## src/rtl/acc_stack.sv

```systemverilog
// Accumulator register with a small LIFO save stack for context save/restore.
// Optional sticky overflow/underflow flags are built when ACC_STACK_ERR_EN is defined.
module acc_stack #(
    parameter int DATA_W = 8,
    parameter int IMM_W  = 4,
    parameter int DEPTH  = 4,
    localparam int CNT_W = $clog2(DEPTH + 1)
) (
    input  logic              clk,
    input  logic              clb,
    input  logic              load_acc,
    input  logic [1:0]        sel_src,
    input  logic [DATA_W-1:0] alu_out,
    input  logic [DATA_W-1:0] data_in,
    input  logic [IMM_W-1:0]  immediate,
    input  logic              push,
    input  logic              pop,
    input  logic              err_clr,
    output logic [DATA_W-1:0] acc_out,
    output logic              acc_zero,
    output logic [DATA_W-1:0] stk_top,
    output logic [CNT_W-1:0]  stk_cnt,
    output logic              stk_full,
    output logic              stk_empty,
    output logic              ovf_err,
    output logic              unf_err
);

    localparam int IDX_W = $clog2(DEPTH);
    localparam logic [CNT_W-1:0] FULL_CNT = CNT_W'(DEPTH);

    typedef enum logic [1:0] {
        SRC_ALU   = 2'b00,
        SRC_DATA  = 2'b01,
        SRC_IMM   = 2'b10,
        SRC_STACK = 2'b11
    } src_e;

    logic [DATA_W-1:0] r_stack [DEPTH];
    logic [DATA_W-1:0] r_acc;
    logic [CNT_W-1:0]  r_cnt;

    logic              w_full;
    logic              w_empty;
    logic [IDX_W-1:0]  w_top_idx;
    logic [DATA_W-1:0] w_top;
    logic [DATA_W-1:0] w_acc_src;
    logic              w_wr_en;
    logic [IDX_W-1:0]  w_wr_idx;
    logic [CNT_W-1:0]  w_cnt_nxt;
    logic              w_ovf_evt;
    logic              w_unf_evt;

    assign w_full    = (r_cnt == FULL_CNT);
    assign w_empty   = (r_cnt == '0);
    assign w_top_idx = IDX_W'(r_cnt - CNT_W'(1));
    assign w_top     = w_empty ? '0 : r_stack[w_top_idx];

    always_comb begin
        // NOTE: every comb output gets a default first, so no path can infer a latch.
        w_acc_src = alu_out;
        case (src_e'(sel_src))
            SRC_ALU:   w_acc_src = alu_out;
            SRC_DATA:  w_acc_src = data_in;
            SRC_IMM:   w_acc_src = DATA_W'(immediate);
            SRC_STACK: w_acc_src = w_top;
            default:   w_acc_src = alu_out;
        endcase
    end

    always_comb begin
        w_wr_en   = 1'b0;
        w_wr_idx  = IDX_W'(r_cnt);
        w_cnt_nxt = r_cnt;
        w_ovf_evt = 1'b0;
        w_unf_evt = 1'b0;
        case ({push, pop})
            2'b11: begin
                // Swap-save overwrites the top in place; on an empty stack it is a plain push.
                w_wr_en = 1'b1;
                if (w_empty) begin
                    w_cnt_nxt = r_cnt + CNT_W'(1);
                end else begin
                    w_wr_idx = w_top_idx;
                end
            end
            2'b10: begin
                if (w_full) begin
                    w_ovf_evt = 1'b1;
                end else begin
                    w_wr_en   = 1'b1;
                    w_cnt_nxt = r_cnt + CNT_W'(1);
                end
            end
            2'b01: begin
                if (w_empty) begin
                    w_unf_evt = 1'b1;
                end else begin
                    w_cnt_nxt = r_cnt - CNT_W'(1);
                end
            end
            default: ;
        endcase
    end

    always_ff @(posedge clk or negedge clb) begin
        // NOTE: sequential state uses non-blocking assignments so all registers see pre-edge values.
        if (!clb) begin
            r_acc <= '0;
            r_cnt <= '0;
        end else begin
            if (load_acc) r_acc <= w_acc_src;
            r_cnt <= w_cnt_nxt;
        end
    end

    // NOTE: storage has no reset; entries above stk_cnt are never observed.
    always_ff @(posedge clk) begin
        if (w_wr_en) r_stack[w_wr_idx] <= r_acc;
    end

`ifdef ACC_STACK_ERR_EN
    logic r_ovf;
    logic r_unf;

    always_ff @(posedge clk or negedge clb) begin
        if (!clb) begin
            r_ovf <= 1'b0;
            r_unf <= 1'b0;
        end else begin
            if (w_ovf_evt)    r_ovf <= 1'b1;
            else if (err_clr) r_ovf <= 1'b0;
            if (w_unf_evt)    r_unf <= 1'b1;
            else if (err_clr) r_unf <= 1'b0;
        end
    end

    assign ovf_err = r_ovf;
    assign unf_err = r_unf;
`else
    logic w_unused_err;
    assign w_unused_err = &{1'b0, err_clr, w_ovf_evt, w_unf_evt};
    assign ovf_err = 1'b0;
    assign unf_err = 1'b0;
`endif

    assign acc_out   = r_acc;
    assign acc_zero  = (r_acc == '0);
    assign stk_top   = w_top;
    assign stk_cnt   = r_cnt;
    assign stk_full  = w_full;
    assign stk_empty = w_empty;

endmodule

```

## config.mk

```make
export PLATFORM = ihp-sg13g2
export DESIGN_NAME = acc_stack
export DESIGN_NICKNAME = d
export VERILOG_FILES = /design/src/rtl/acc_stack.sv
export SDC_FILE = /design/constraint.sdc
export NUM_CORES = 1
export LEC_CHECK = 0
export BUFFER_PORTS_ARGS = -buffer_cell sg13g2_buf_4
export CAP_MARGIN = 20
export CELL_PAD_IN_SITES_DETAIL_PLACEMENT = 1
export CELL_PAD_IN_SITES_GLOBAL_PLACEMENT = 1
export CORE_ASPECT_RATIO = 0.75
export CORE_MARGIN = 22
export CORE_UTILIZATION = 41
export CTS_CLUSTER_DIAMETER = 60
export DETAILED_ROUTE_END_ITERATION = 8
export HOLD_SLACK_MARGIN = 0.15
export PLACE_DENSITY = 0.84
export SETUP_SLACK_MARGIN = 0.4
export SYNTH_ARGS = -nofsm -noshare
export SYNTH_HDL_FRONTEND = slang
export SYNTH_SLANG_ARGS = --single-unit
```

## constraint.sdc

```tcl
create_clock -name clk -period 1.05 [get_ports clk]
set_input_delay 0.105 -clock clk [delete_from_list [all_inputs] [get_ports clk]]
set_output_delay 0.105 -clock clk [all_outputs]
set_load 0.05 [all_outputs]
```

==> After elaboration in Yosys (flattened, before gate mapping) <==
Memory sizes are Yosys's and may differ from the RTL's.
Index checks and enable logic that the tools add are counted.
{ "totals": {"input_bits": 28, "n_memories": 1, "output_inout_bits": 24, "ram_bits": 32, "register_bits": 11} }
{ "mem_list": {"columns": ["memory", "words", "word_bits", "rd", "rd_clocked_by_memory_dff", "wr", "line", "rtl"], "rows": [
  ["r_stack", 4, 8, 1, 0, 1, "39", "logic [DATA_W-1:0] r_stack [DEPTH];"]
]} }
{ "op_classes": {"eq_ne": 10, "n_mux": 12, "reduce_logical": 5, "add_sub_neg": 2} }
{ "op_table": {"columns": ["op", "count"], "rows": [
  ["one-hot mux 8 bit (4 select lines)", 1],
  ["2-to-1 mux 3 bit", 3],
  ["one-hot mux 3 bit (3 select lines)", 1],
  ["== test 2 bit (second input constant)", 4],
  ["logical NOT 8 bit", 1],
  ["2-to-1 mux 8 bit", 1],
  ["inequality test 2 bit (second input constant)", 3],
  ["== test 2 x 1 -> 1 bit (second input constant)", 2],
  ["2-to-1 mux 2 bit", 2],
  ["AND reduction 4 bit", 1],
  ["adder 3 x 1 -> 3 bit (second input constant)", 1],
  ["== test 3 bit (second input constant)", 1],
  ["logical NOT 3 bit", 1],
  ["2-to-1 mux 1 bit", 3],
  ["nonzero test 3 bit", 1],
  ["subtractor 3 x 1 -> 3 bit (second input constant)", 1],
  ["logical NOT 2 bit", 1],
  ["one-hot mux 1 bit (2 select lines)", 1]
]} }

==> Depth between registers and ports, before layout <==
Gate-level depths: netlist of the first run.
{ "logic_depth": {"ltp_word": 5, "ltp_mapped": 6, "depth_no_buf": 4} }

==> Worst setup path after synthesis of the first run <==
OpenSTA, ideal clock, no wires.
{ "synth_timing": {"kind": "flip-flop to flip-flop", "from": "reg r_cnt[0] (netlist: stk_cnt[0])", "to": "reg r_acc[4] (netlist: acc_out[4])", "path_stages_with_launch": 6, "path_buffers": 1, "t_required_ns": 0.922, "period_less_slack_ns": 1.331, "setup_ns": 0.128, "arrival_time_ns": 1.203, "setup_slack_ns": -0.281, "path_cell_list": "dfrbpq_1 > buf_16 > nor3_2 > nor3_2 > a22oi_1 > a21oi_1"} }
{ "synth_rtl": {"columns": ["item", "line", "rtl"], "rows": [
  ["start, declared", "41", "logic [CNT_W-1:0] r_cnt;"],
  ["start signal, assigned", "113", "r_cnt <= w_cnt_nxt;"],
  ["logical NOT 3 bit", "55", "assign w_empty = (r_cnt == '0);"],
  ["via stk_empty", "24", "output logic stk_empty,"],
  ["2-to-1 mux 8 bit", "57", "assign w_top = w_empty ? '0 : r_stack[w_top_idx];"],
  ["one-hot mux 8 bit (4 select lines)", "62", "case (src_e'(sel_src))"],
  ["end signal, assigned", "112", "if (load_acc) r_acc <= w_acc_src;"],
  ["end, declared", "40", "logic [DATA_W-1:0] r_acc;"]
]} }
The timed path passes the listed nets, and every way through them passes these cells.
A chain may end at the register's enable or synchronous reset.

==> Worst setup path after layout of the first run <==
{ "layout_timing": {"from": "reg r_cnt[0] (netlist: stk_cnt[0])", "to": "mem r_stack[0][3]"} }
{ "layout_via": {"elab_chain_cells": 5} }
{ "layout_rtl": {"columns": ["item", "line", "rtl"], "rows": [
  ["== test 3 bit", "54", "assign w_full = (r_cnt == FULL_CNT);"],
  ["2-to-1 mux 1 bit", "88", "if (w_full) begin"],
  ["one-hot mux 1 bit (2 select lines)", "77", "case ({push, pop})"],
  ["2-to-1 mux 1 bit", "119", "if (w_wr_en) r_stack[w_wr_idx] <= r_acc;"],
  ["2-to-1 mux 1 bit (not written as such)", "119", null],
  ["end, declared", "39", null]
]} }
Several ways; a longest one is shown, not always the timed one.

==> results.cfg, run 1 <==
[worst_setup_path]
worst-path-buf-inv = 3
arrival_ns = 1.26
cp_top_family = buffers and inverters
critical_path_class = flip-flop to flip-flop
ff2ff_setup_slack_ns = -0.09
r2r_end = r_stack[0][3]
max_stage_delay_ns = 0.22
worstSetupEndpointType = flip-flop
cp.depth = 7
reg2reg_depth = 7
worstPathCellList = buf_2 -> buf_8 -> nand2b_2 -> o21ai_1 -> nor3_2 -> buf_2 -> mux2_1
start_kind = flip-flop
critPathMaxFanout = 4
slowest_stage = dfrbpq_2
rr_startpoint = stk_cnt[0]
crit_path_frequent_cell = buf_2
critPathRequiredTime_ns = 1.16

[clocking]
h-tree-depth = 3
root_buffer = buf_4
cts_tree = done
cts-buffers-inserted = 9
path_clk_slew_ns = 0.05
clock-sinks = 43
clkLatencyLatePin_ns = 0.23
clockBufferDepth = 2

[drt]
routed_wl_um = 11500
metal2_length_um = 6730
drt_iter0_markers = 100
ant_nets = 0
metal4_length_um = 124
post-route-drc-count = 0
vias_per_cell = 5.93
wire_per_inst_um = 33.5
first_pass_iters = 5
wl_metal3_um = 4620
route.vias.total = 2027

[power]
power_density_nw_per_um2 = 1470
ir_worst_vdd_uv = 16800
leakage_nw = 220
p_seq_share_pct = 36.8
swShare_pct = 30.8
combPwrFrac_pct = 55.4
p_clk_share_pct = 7.8
power.switching_mw = 2.96
p_int_mw = 6.67
power_mw = 9.63

[timing]
setup_ws_ns = -0.0933
worstMarginPinSlew_ns = 0.221
finalCritPeriodShare_pct = 109
drv_fanout = 0
slew_headroom_pct = 91.2
holdWs_ns = 0.197
rsz0062_at_grt = true
period_needed_ns = 1.14
final-max-slew-violation-count = 0
finalClockSkew_ns = 0.00339
hold_viol = 0
setup_viol = 36
max_freq_mhz = 875

[die]
ios = 52
die_h_um = 130
die_area_sq_um = 20700
taps = 0
rows = 22
start_util_pct = 42.6
core-area_sq_um = 9540
die_x_um = 159

[worst_hold_path]
hp-class = primary input to flip-flop
hold_start = data_in[1]
whs_endpoint = acc_out[1]
holdPathStages = 4

[logic_synthesis]
syn_inst = 185
synth_area_leaders = dfrbpq_1 52%, mux2_1 18%, mux4_1 7.5%, a21oi_1 2.2%, a22oi_1 2.1%
ys_types = 28
seq_area_frac_synth_pct = 51.8
synth_top_cells_by_count = 43 x dfrbpq_1, 41 x mux2_1, 10 x a21oi_1
dominantRegCellSynth = dfrbpq_1
yosysTopAreaCell = dfrbpq_1
ys_warn_count = 1
yosysTopAreaCellShare_pct = 51.8
synth_seq_cells = 43
netlist_area_sq_um = 4060
syn_avg_cell_area_sq_um = 22.0
synth_most_common_cell = dfrbpq_1

[status]
violations = setup timing
status = complete, but fails checks

[place]
gp_congestion = 0.556
port_buffers = 48
placed_cell_area_sq_um = 5110
dp_hpwl_um = 6890

[cells_and_area]
nFillCells = 544
syn_to_final_growth_pct = 61.3
layout-drive-gt1-share_pct = 39.5
diodes = 0
finish.instance_area_sq_um = 6560
nets = 365

[grt]
grt_util_all_layers_pct = 6.97
grt_max_degree = 9
antenna_found_initial = 0
grt_pass1_wl_um = 15700
grt_overflow_total = 0
grt_pass1_vias = 2075

[flow_run]
max_cap_viol_count = 0
[kinds of logic (layout without fill, tap and decap cells)]
group / count (synthesis) / count (layout) / share of synthesized area, %
AOI/OAI and AO/OA: 28 / 28 / 6.73
xor gates and xnor gates: 2 / 2 / 0.714
buffers and inverters: 15 / 140 / 3.97
DFF: 43 / 43 / 51.8
muxes: 49 / 49 / 25.8
other: 2 / 34 / 0.357
and+or+nand+nor: 46 / 46 / 10.6
[worst reg2reg max path, stage by stage (launching register included)]
cell      delay [ns]
dfrbpq_2        0.22
buf_2           0.10
buf_8           0.08
nand2b_2        0.09
o21ai_1         0.07
nor3_2          0.14
buf_2           0.15
mux2_1          0.17
[flip-flops by register name, indices dropped and copies added, names as in the netlist]
register / flops
r_stack: 32
acc_out: 8
stk_cnt: 3
[per-stage QoR]
step                      setup WS (ns)  TNS [ns]  std cells  utilization (%)
after floorplan                  -0.198     -3.22        217                -
after global placement           0.0455         0        277             53.6
after detailed placement       -0.00336  -0.00336        277             53.6
after CTS                       -0.0866    -0.778        317             64.4
after global routing             -0.137     -3.41        342             68.7
final                           -0.0933     -1.63        342             68.7
[routing by layer]
layer   GRT usage (%)  share of wire (%)  vias to the layer above
Metal3           10.1                 40                       30
Metal4              0                1.1                        0
Metal5              0                  0                        -
Metal1              -                  -                      990
Metal2           18.9                 59                     1007
[area by class of cell]
class	count	area [sq um]	area share [%]
sequential	43	2130	32.4
timing repair buffer	119	2100	32.0
multi-input combinational	125	1880	28.6
tie	34	247	3.76
clock buffer	11	145	2.21
inverter	5	32.7	0.498
clock inverter	5	27.2	0.415
[power groups by stage]
stage / Combinational, mW / Sequential, mW / Clock, mW
finish: 5.33 / 3.54 / 0.754
detailed placement: 3.34 / 3.62 / 0
global route: 5.57 / 3.59 / 0.837
floorplan: 2.29 / 3.64 / 0
CTS: 4.55 / 3.54 / 0.756
global placement: 3.30 / 3.60 / 0
[placed cells by master, fill, tap and decap left out, types with 3 or more instances in the layout]
master	Yosys	layout
buf_16	1	11
and2_1	6	4
a21oi_1	10	6
dfrbpq_2	0	11
buf_1	3	32
inv_1	4	9
dfrbpq_1	43	32
nor2_1	9	9
nor3_2	3	3
a22oi_1	8	8
o21ai_1	9	9
tiehi	1	32
buf_4	2	37
buf_2	4	13
a21oi_2	1	5
nor2b_2	0	8
mux4_1	8	8
mux2_1	41	41
nand2_2	0	4
buf_8	0	35
[what timing repair did]
action | 4_1_cts | 5_1_grt
setup buffers | 22 | 25
pin swaps | 6 | 7
hold buffers | 2 | 0
resized for setup | 87 | 30
endpoints found under the setup margin | 65 | 65
hold endpoints to repair | 5 | 0
[worst max-delay path by stage]
stage / startpoint / end / slack, ns
after floorplan: stk_cnt[2] / acc_out[4] / -0.20
after global placement: stk_cnt[0] / acc_out[7] / 0.05
after detailed placement: stk_cnt[0] / acc_out[4] / -0.003
after CTS: stk_cnt[1] / stk_top[6] / -0.09
after global routing: stk_cnt[1] / stk_top[2] / -0.14
final: stk_cnt[0] / r_stack[0][3] / -0.09
(Power assumes the default switching activity.)
==> inputs of run 2 (changes only) <==
- CORE_UTILIZATION: 41 -> 40
- PLACE_DENSITY: 0.84 -> 0.82
==> run 2 against run 1 <==
Net effect:
- the run still ends with setup timing unresolved
- total power rose by 1.0%
- clock power barely moved
- critical path type is now flip-flop to primary output
- worst setup slack got worse by 0.040 ns
- non-clock buffer count rose by 4
- critical path depth fell by 2
- final cell count rose by 1.2%
- die area rose by 1.7%
- sequential share of layout area barely moved
- hold slack got worse by 0.012 ns
==> results.cfg, run 2 (same netlist as run 1, synthesis figures left out) <==
[drt]
vias_per_cell = 6.00
post-route-drc-count = 0
wire_per_inst_um = 34.6
routed_wl_um = 12000
drt_iter0_markers = 143
first_pass_iters = 4
ant_nets = 0
route.vias.total = 2075

[die]
rows = 22
start_util_pct = 42.1
die_area_sq_um = 21100
die_x_um = 160
core-area_sq_um = 9660
ios = 52
die_h_um = 131
taps = 0

[timing]
final-max-slew-violation-count = 0
worstMarginPinSlew_ns = 0.212
period_needed_ns = 1.18
finalClockSkew_ns = 0.00659
max_freq_mhz = 845
hold_viol = 0
setup_viol = 45
slew_headroom_pct = 91.5
finalCritPeriodShare_pct = 113
finalSetupTns_ns = -3.19
setup_ws_ns = -0.133
drv_fanout = 0
rsz0062_at_grt = true

[place]
gp_congestion = 0.575
dp_hpwl_um = 6940
placed_cells_incl_taps = 280
port_buffers = 48

[cells_and_area]
final_util_pct = 67.9
multi_input_area_sq_um = 1840
largest_reg_flops = 32
nFillCells = 539
mostFrequentLayoutCell = mux2_1
nets = 369
syn_to_final_growth_pct = 61.5
largest_register = r_stack
seq_area_sq_um = 2130
layout-drive-gt1-share_pct = 36.1
most-common-layout-cells = 41 x mux2_1, 39 x buf_1, 35 x buf_4, 35 x buf_8
final_cells = 346
diodes = 0

[worst_setup_path]
rr_startpoint = stk_cnt[1]
critPathMaxFanout = 6
endpoint = stk_top[3]
arrival_ns = 1.08
r2r_end = r_stack[3][4]
cp-startpoint = stk_cnt[1]
start_kind = flip-flop
worstSetupEndpointType = primary output
ff2ff_setup_slack_ns = -0.11
reg2reg_depth = 7
critPathRequiredTime_ns = 0.94
critical_path_class = flip-flop to primary output

[clocking]
clkLatencyLatePin_ns = 0.24
clock-sinks = 43
cts_tree = done
h-tree-depth = 3
clockBufferDepth = 2
root_buffer = buf_4
cts-buffers-inserted = 9
path_clk_slew_ns = 0.05

[grt]
grt_overflow_total = 0
grt_max_degree = 9
grt_pass1_wl_um = 16000
antenna_found_initial = 0
grt_util_all_layers_pct = 7.03
grt_pass1_vias = 2107

[power]
power_density_nw_per_um2 = 1480
ir_worst_vdd_uv = 12800
leakage_nw = 230

[status]
status = complete, but fails checks
violations = setup timing

[flow_run]
max_cap_viol_count = 0

[worst_hold_path]
hp-class = primary input to flip-flop
## run 2: cell types whose count changed in the layout (fill, tap and decap cells not counted), moves of 2 or more
cell,previous run,this run
buf_1,32,39
nand2_1,2,5
nand2_2,4,1
buf_4,37,35
a21oi_2,5,1
a21oi_1,6,10
## run 2: through the flow
step	hold slack, ns	instance area, sq um	power, mW	setup slack (ns)
floorplan	0.202	4370	5.93	-0.198
global placement	0.302	5160	6.98	0.0256
detailed placement	0.303	5160	7.04	-0.0115
CTS	0.161	6130	9.00	-0.0962
global route	0.185	6560	10.1	-0.182
finish	0.185	6560	9.73	-0.133
## run 2: what timing repair did
action                                  CTS  global route
setup buffers                            22            27
gates resized for setup                  83            24
endpoints found under the setup margin   65            65
endpoints found under the hold margin     3             0
hold buffers                              1             0
pin swaps                                 6            10
## run 2: final cells by class
class | count | share of cell area (%)
inverter | 5 | 0.608
sequential | 43 | 32.4
clock inverter | 5 | 0.415
multi-input combinational | 125 | 28.0
timing repair buffer | 123 | 32.6
tie | 34 | 3.76
clock buffer | 11 | 2.21
## run 2: critical path, stage by stage (launching register included)
cell	delay [ns]
dfrbpq_2	0.23
buf_8	0.10
nor3_2	0.19
buf_2	0.17
nor2b_2	0.05
buf_8	0.09
## run 2: report_power, final
part / internal (mW) / switching [mW]
clock: 0.351 / 0.405
sequential: 3.23 / 0.350
combinational: 3.07 / 2.33
## run 2: worst min-delay path by stage
stage                           from          to  slack, ns  cells past startpoint
after floorplan                  clb  acc_out[0]       0.20                      0
after global placement           clb  stk_cnt[2]       0.30                      1
after detailed placement         clb  stk_cnt[2]       0.30                      1
after CTS                       push  stk_cnt[0]       0.16                      4
after global routing      data_in[1]  acc_out[1]       0.18                      4
final                     data_in[1]  acc_out[1]       0.19                      4
## run 2: per-layer routing
| metal | global-route usage, % | vias up | routed length (um) |
|---|---|---|---|
| Metal5 | 0 | - | 16 |
| Metal3 | 11.7 | 69 | 5280 |
| Metal2 | 17.1 | 1007 | 6300 |
| Metal4 | 0 | 6 | 385 |
| Metal1 | - | 993 | - |
==> inputs of run 3 (changes only) <==
- PLACE_DENSITY: 0.82 -> default
- PLACE_DENSITY_LB_ADDON: default -> 0.1
- SKIP_CTS_REPAIR_TIMING: default -> 1
==> run 3 against run 2 <==
Net effect:
- the run still ends with setup timing unresolved
- utilization is 3.6 points lower
- first-iteration DRC count is 53% lower
- total power is 8.9% lower
- final cell count is 4.0% lower
- die area stayed put
- clock power is 4.2% lower
- design area is 5.3% lower
- via count is 10% lower
- largest cell class is now sequential cells
- clock-buffer cell count is 2 lower
- worst setup slack better by 0.0080 ns
- critical endpoint is now stk_top[6]
- critical path type unchanged
- register-to-register slack better by 0.06 ns
- critical path depth is 1 higher
==> results.cfg, run 3 (same netlist as run 1, synthesis figures left out) <==
[clocking]
cts_tree = done
clockBufferDepth = 2
clock-sinks = 43
root_buffer = buf_4
h-tree-depth = 3
cts-buffers-inserted = 9
path_clk_slew_ns = 0.05
clkLatencyLatePin_ns = 0.24

[cells_and_area]
syn_to_final_growth_pct = 53.0
diodes = 0
final_util_pct = 64.4
mostFrequentLayoutCell = mux2_1
multi_input_area_sq_um = 1840
nFillCells = 573
largest_reg_flops = 32
most-common-layout-cells = 41 x mux2_1, 38 x buf_4, 32 x dfrbpq_1, 32 x tiehi, 31 x buf_8
layout-drive-gt1-share_pct = 35.2
nets = 357
largest_register = r_stack
seq_area_sq_um = 2130

[worst_setup_path]
worstSetupEndpointType = primary output
critPathMaxFanout = 7
rr_startpoint = stk_cnt[0]
critPathRequiredTime_ns = 0.94
start_kind = flip-flop
critical_path_class = flip-flop to primary output
cp-startpoint = stk_cnt[1]
arrival_ns = 1.07

[timing]
setup_ws_ns = -0.125
hold_viol = 0
drv_fanout = 0
worstMarginPinSlew_ns = 0.225
period_needed_ns = 1.18
finalCritPeriodShare_pct = 112
max_freq_mhz = 851
final-max-slew-violation-count = 0
slew_headroom_pct = 91.0
finalClockSkew_ns = 0.00496
setup_viol = 15
rsz0062_at_grt = true

[die]
taps = 0
die_area_sq_um = 21100
start_util_pct = 42.1
die_x_um = 160
die_h_um = 131
rows = 22
core-area_sq_um = 9660
ios = 52

[place]
port_buffers = 48
pre_cts_ws_ns = 0.0342
dp_hpwl_um = 6750
gp_congestion = 0.506

[drt]
route.vias.total = 1858
routed_wl_um = 9700
vias_per_cell = 5.60
wire_per_inst_um = 29.2
first_pass_iters = 4
drt_iter0_markers = 67
ant_nets = 0
post-route-drc-count = 0

[power]
ir_worst_vdd_uv = 24300
power_density_nw_per_um2 = 1430
leakage_nw = 242

[status]
status = complete, but fails checks
violations = setup timing

[grt]
grt_overflow_total = 0
grt_pass1_vias = 1901
grt_pass1_wl_um = 13300
grt_max_degree = 9
antenna_found_initial = 0
grt_util_all_layers_pct = 5.84

[flow_run]
max_cap_viol_count = 0

[worst_hold_path]
hold_start = load_acc
hp-class = primary input to flip-flop
## run 3: changes by cell type in the layout (fill, tap and decap cells not counted)
cell,change
nor3_1,+1
nor2b_1,+1
inv_8,-1
buf_16,-6
buf_1,-11
inv_4,+1
nor4_1,-1
buf_8,-4
buf_4,+3
nor2b_2,-1
nor3_2,-1
dlygate4sd3_1,+4
nor4_2,+1
## run 3: final timing paths
check	endpoint	slack [ns]	cells past startpoint
max	stk_top[6]	-0.13	6
min	acc_out[0]	0.14	4
max reg2reg	r_stack[1][1]	-0.05	6
min reg2reg	r_stack[2][0]	0.32	1
max in group asynchronous	acc_out[4]	0.41	2
min in group asynchronous	acc_out[6]	0.25	2
## run 3: layer usage
metal / share of wire (%) / global-route usage (%) / wire length (um) / vias to the layer above
Metal3: 40 / 9.32 / 3930 / 18
Metal2: 58 / 14.7 / 5630 / 873
Metal1: - / - / - / 967
Metal5: 0 / 0 / 0 / -
Metal4: 1.5 / 0 / 142 / 0
## run 3: cell type report
type / instances / share of cell area, %
sequential: 43 / 34.2
multi-input combinational: 125 / 29.5
timing repair buffer: 111 / 29.2
tie: 34 / 3.97
clock buffer: 9 / 2.10
inverter: 5 / 0.525
clock inverter: 5 / 0.438
## run 3: power breakdown
| part | internal (mW) | total (mW) | switching, mW |
|---|---|---|---|
| Sequential | 3.23 | 3.55 | 0.321 |
| Clock | 0.330 | 0.724 | 0.395 |
| Combinational | 2.65 | 4.60 | 1.95 |
## run 3: through the flow
| stage | power [mW] | instance area, sq um | hold slack, ns | instances | TNS [ns] |
|---|---|---|---|---|---|
| 3_5_place_dp | 7.00 | 5160 | 0.296 | 280 | 0 |
| 4_1_cts | 7.73 | 5320 | 0.0392 | 294 | -1.51 |
| 2_1_floorplan | 5.93 | 4370 | 0.202 | 217 | -3.22 |
| 5_1_grt | 9.24 | 6220 | 0.160 | 332 | -2.67 |
| 6_report | 8.87 | 6220 | 0.142 | 332 | -1.14 |
| 3_3_place_gp | 6.96 | 5160 | 0.290 | 280 | 0 |
## run 3: worst max-delay path, cell delays in order, from the launching register on
cell and delay, ns:
dfrbpq_2 0.23, buf_8 0.11, nor3_2 0.14, buf_8 0.11, buf_2 0.09, nor2b_1 0.04
buf_4 0.10
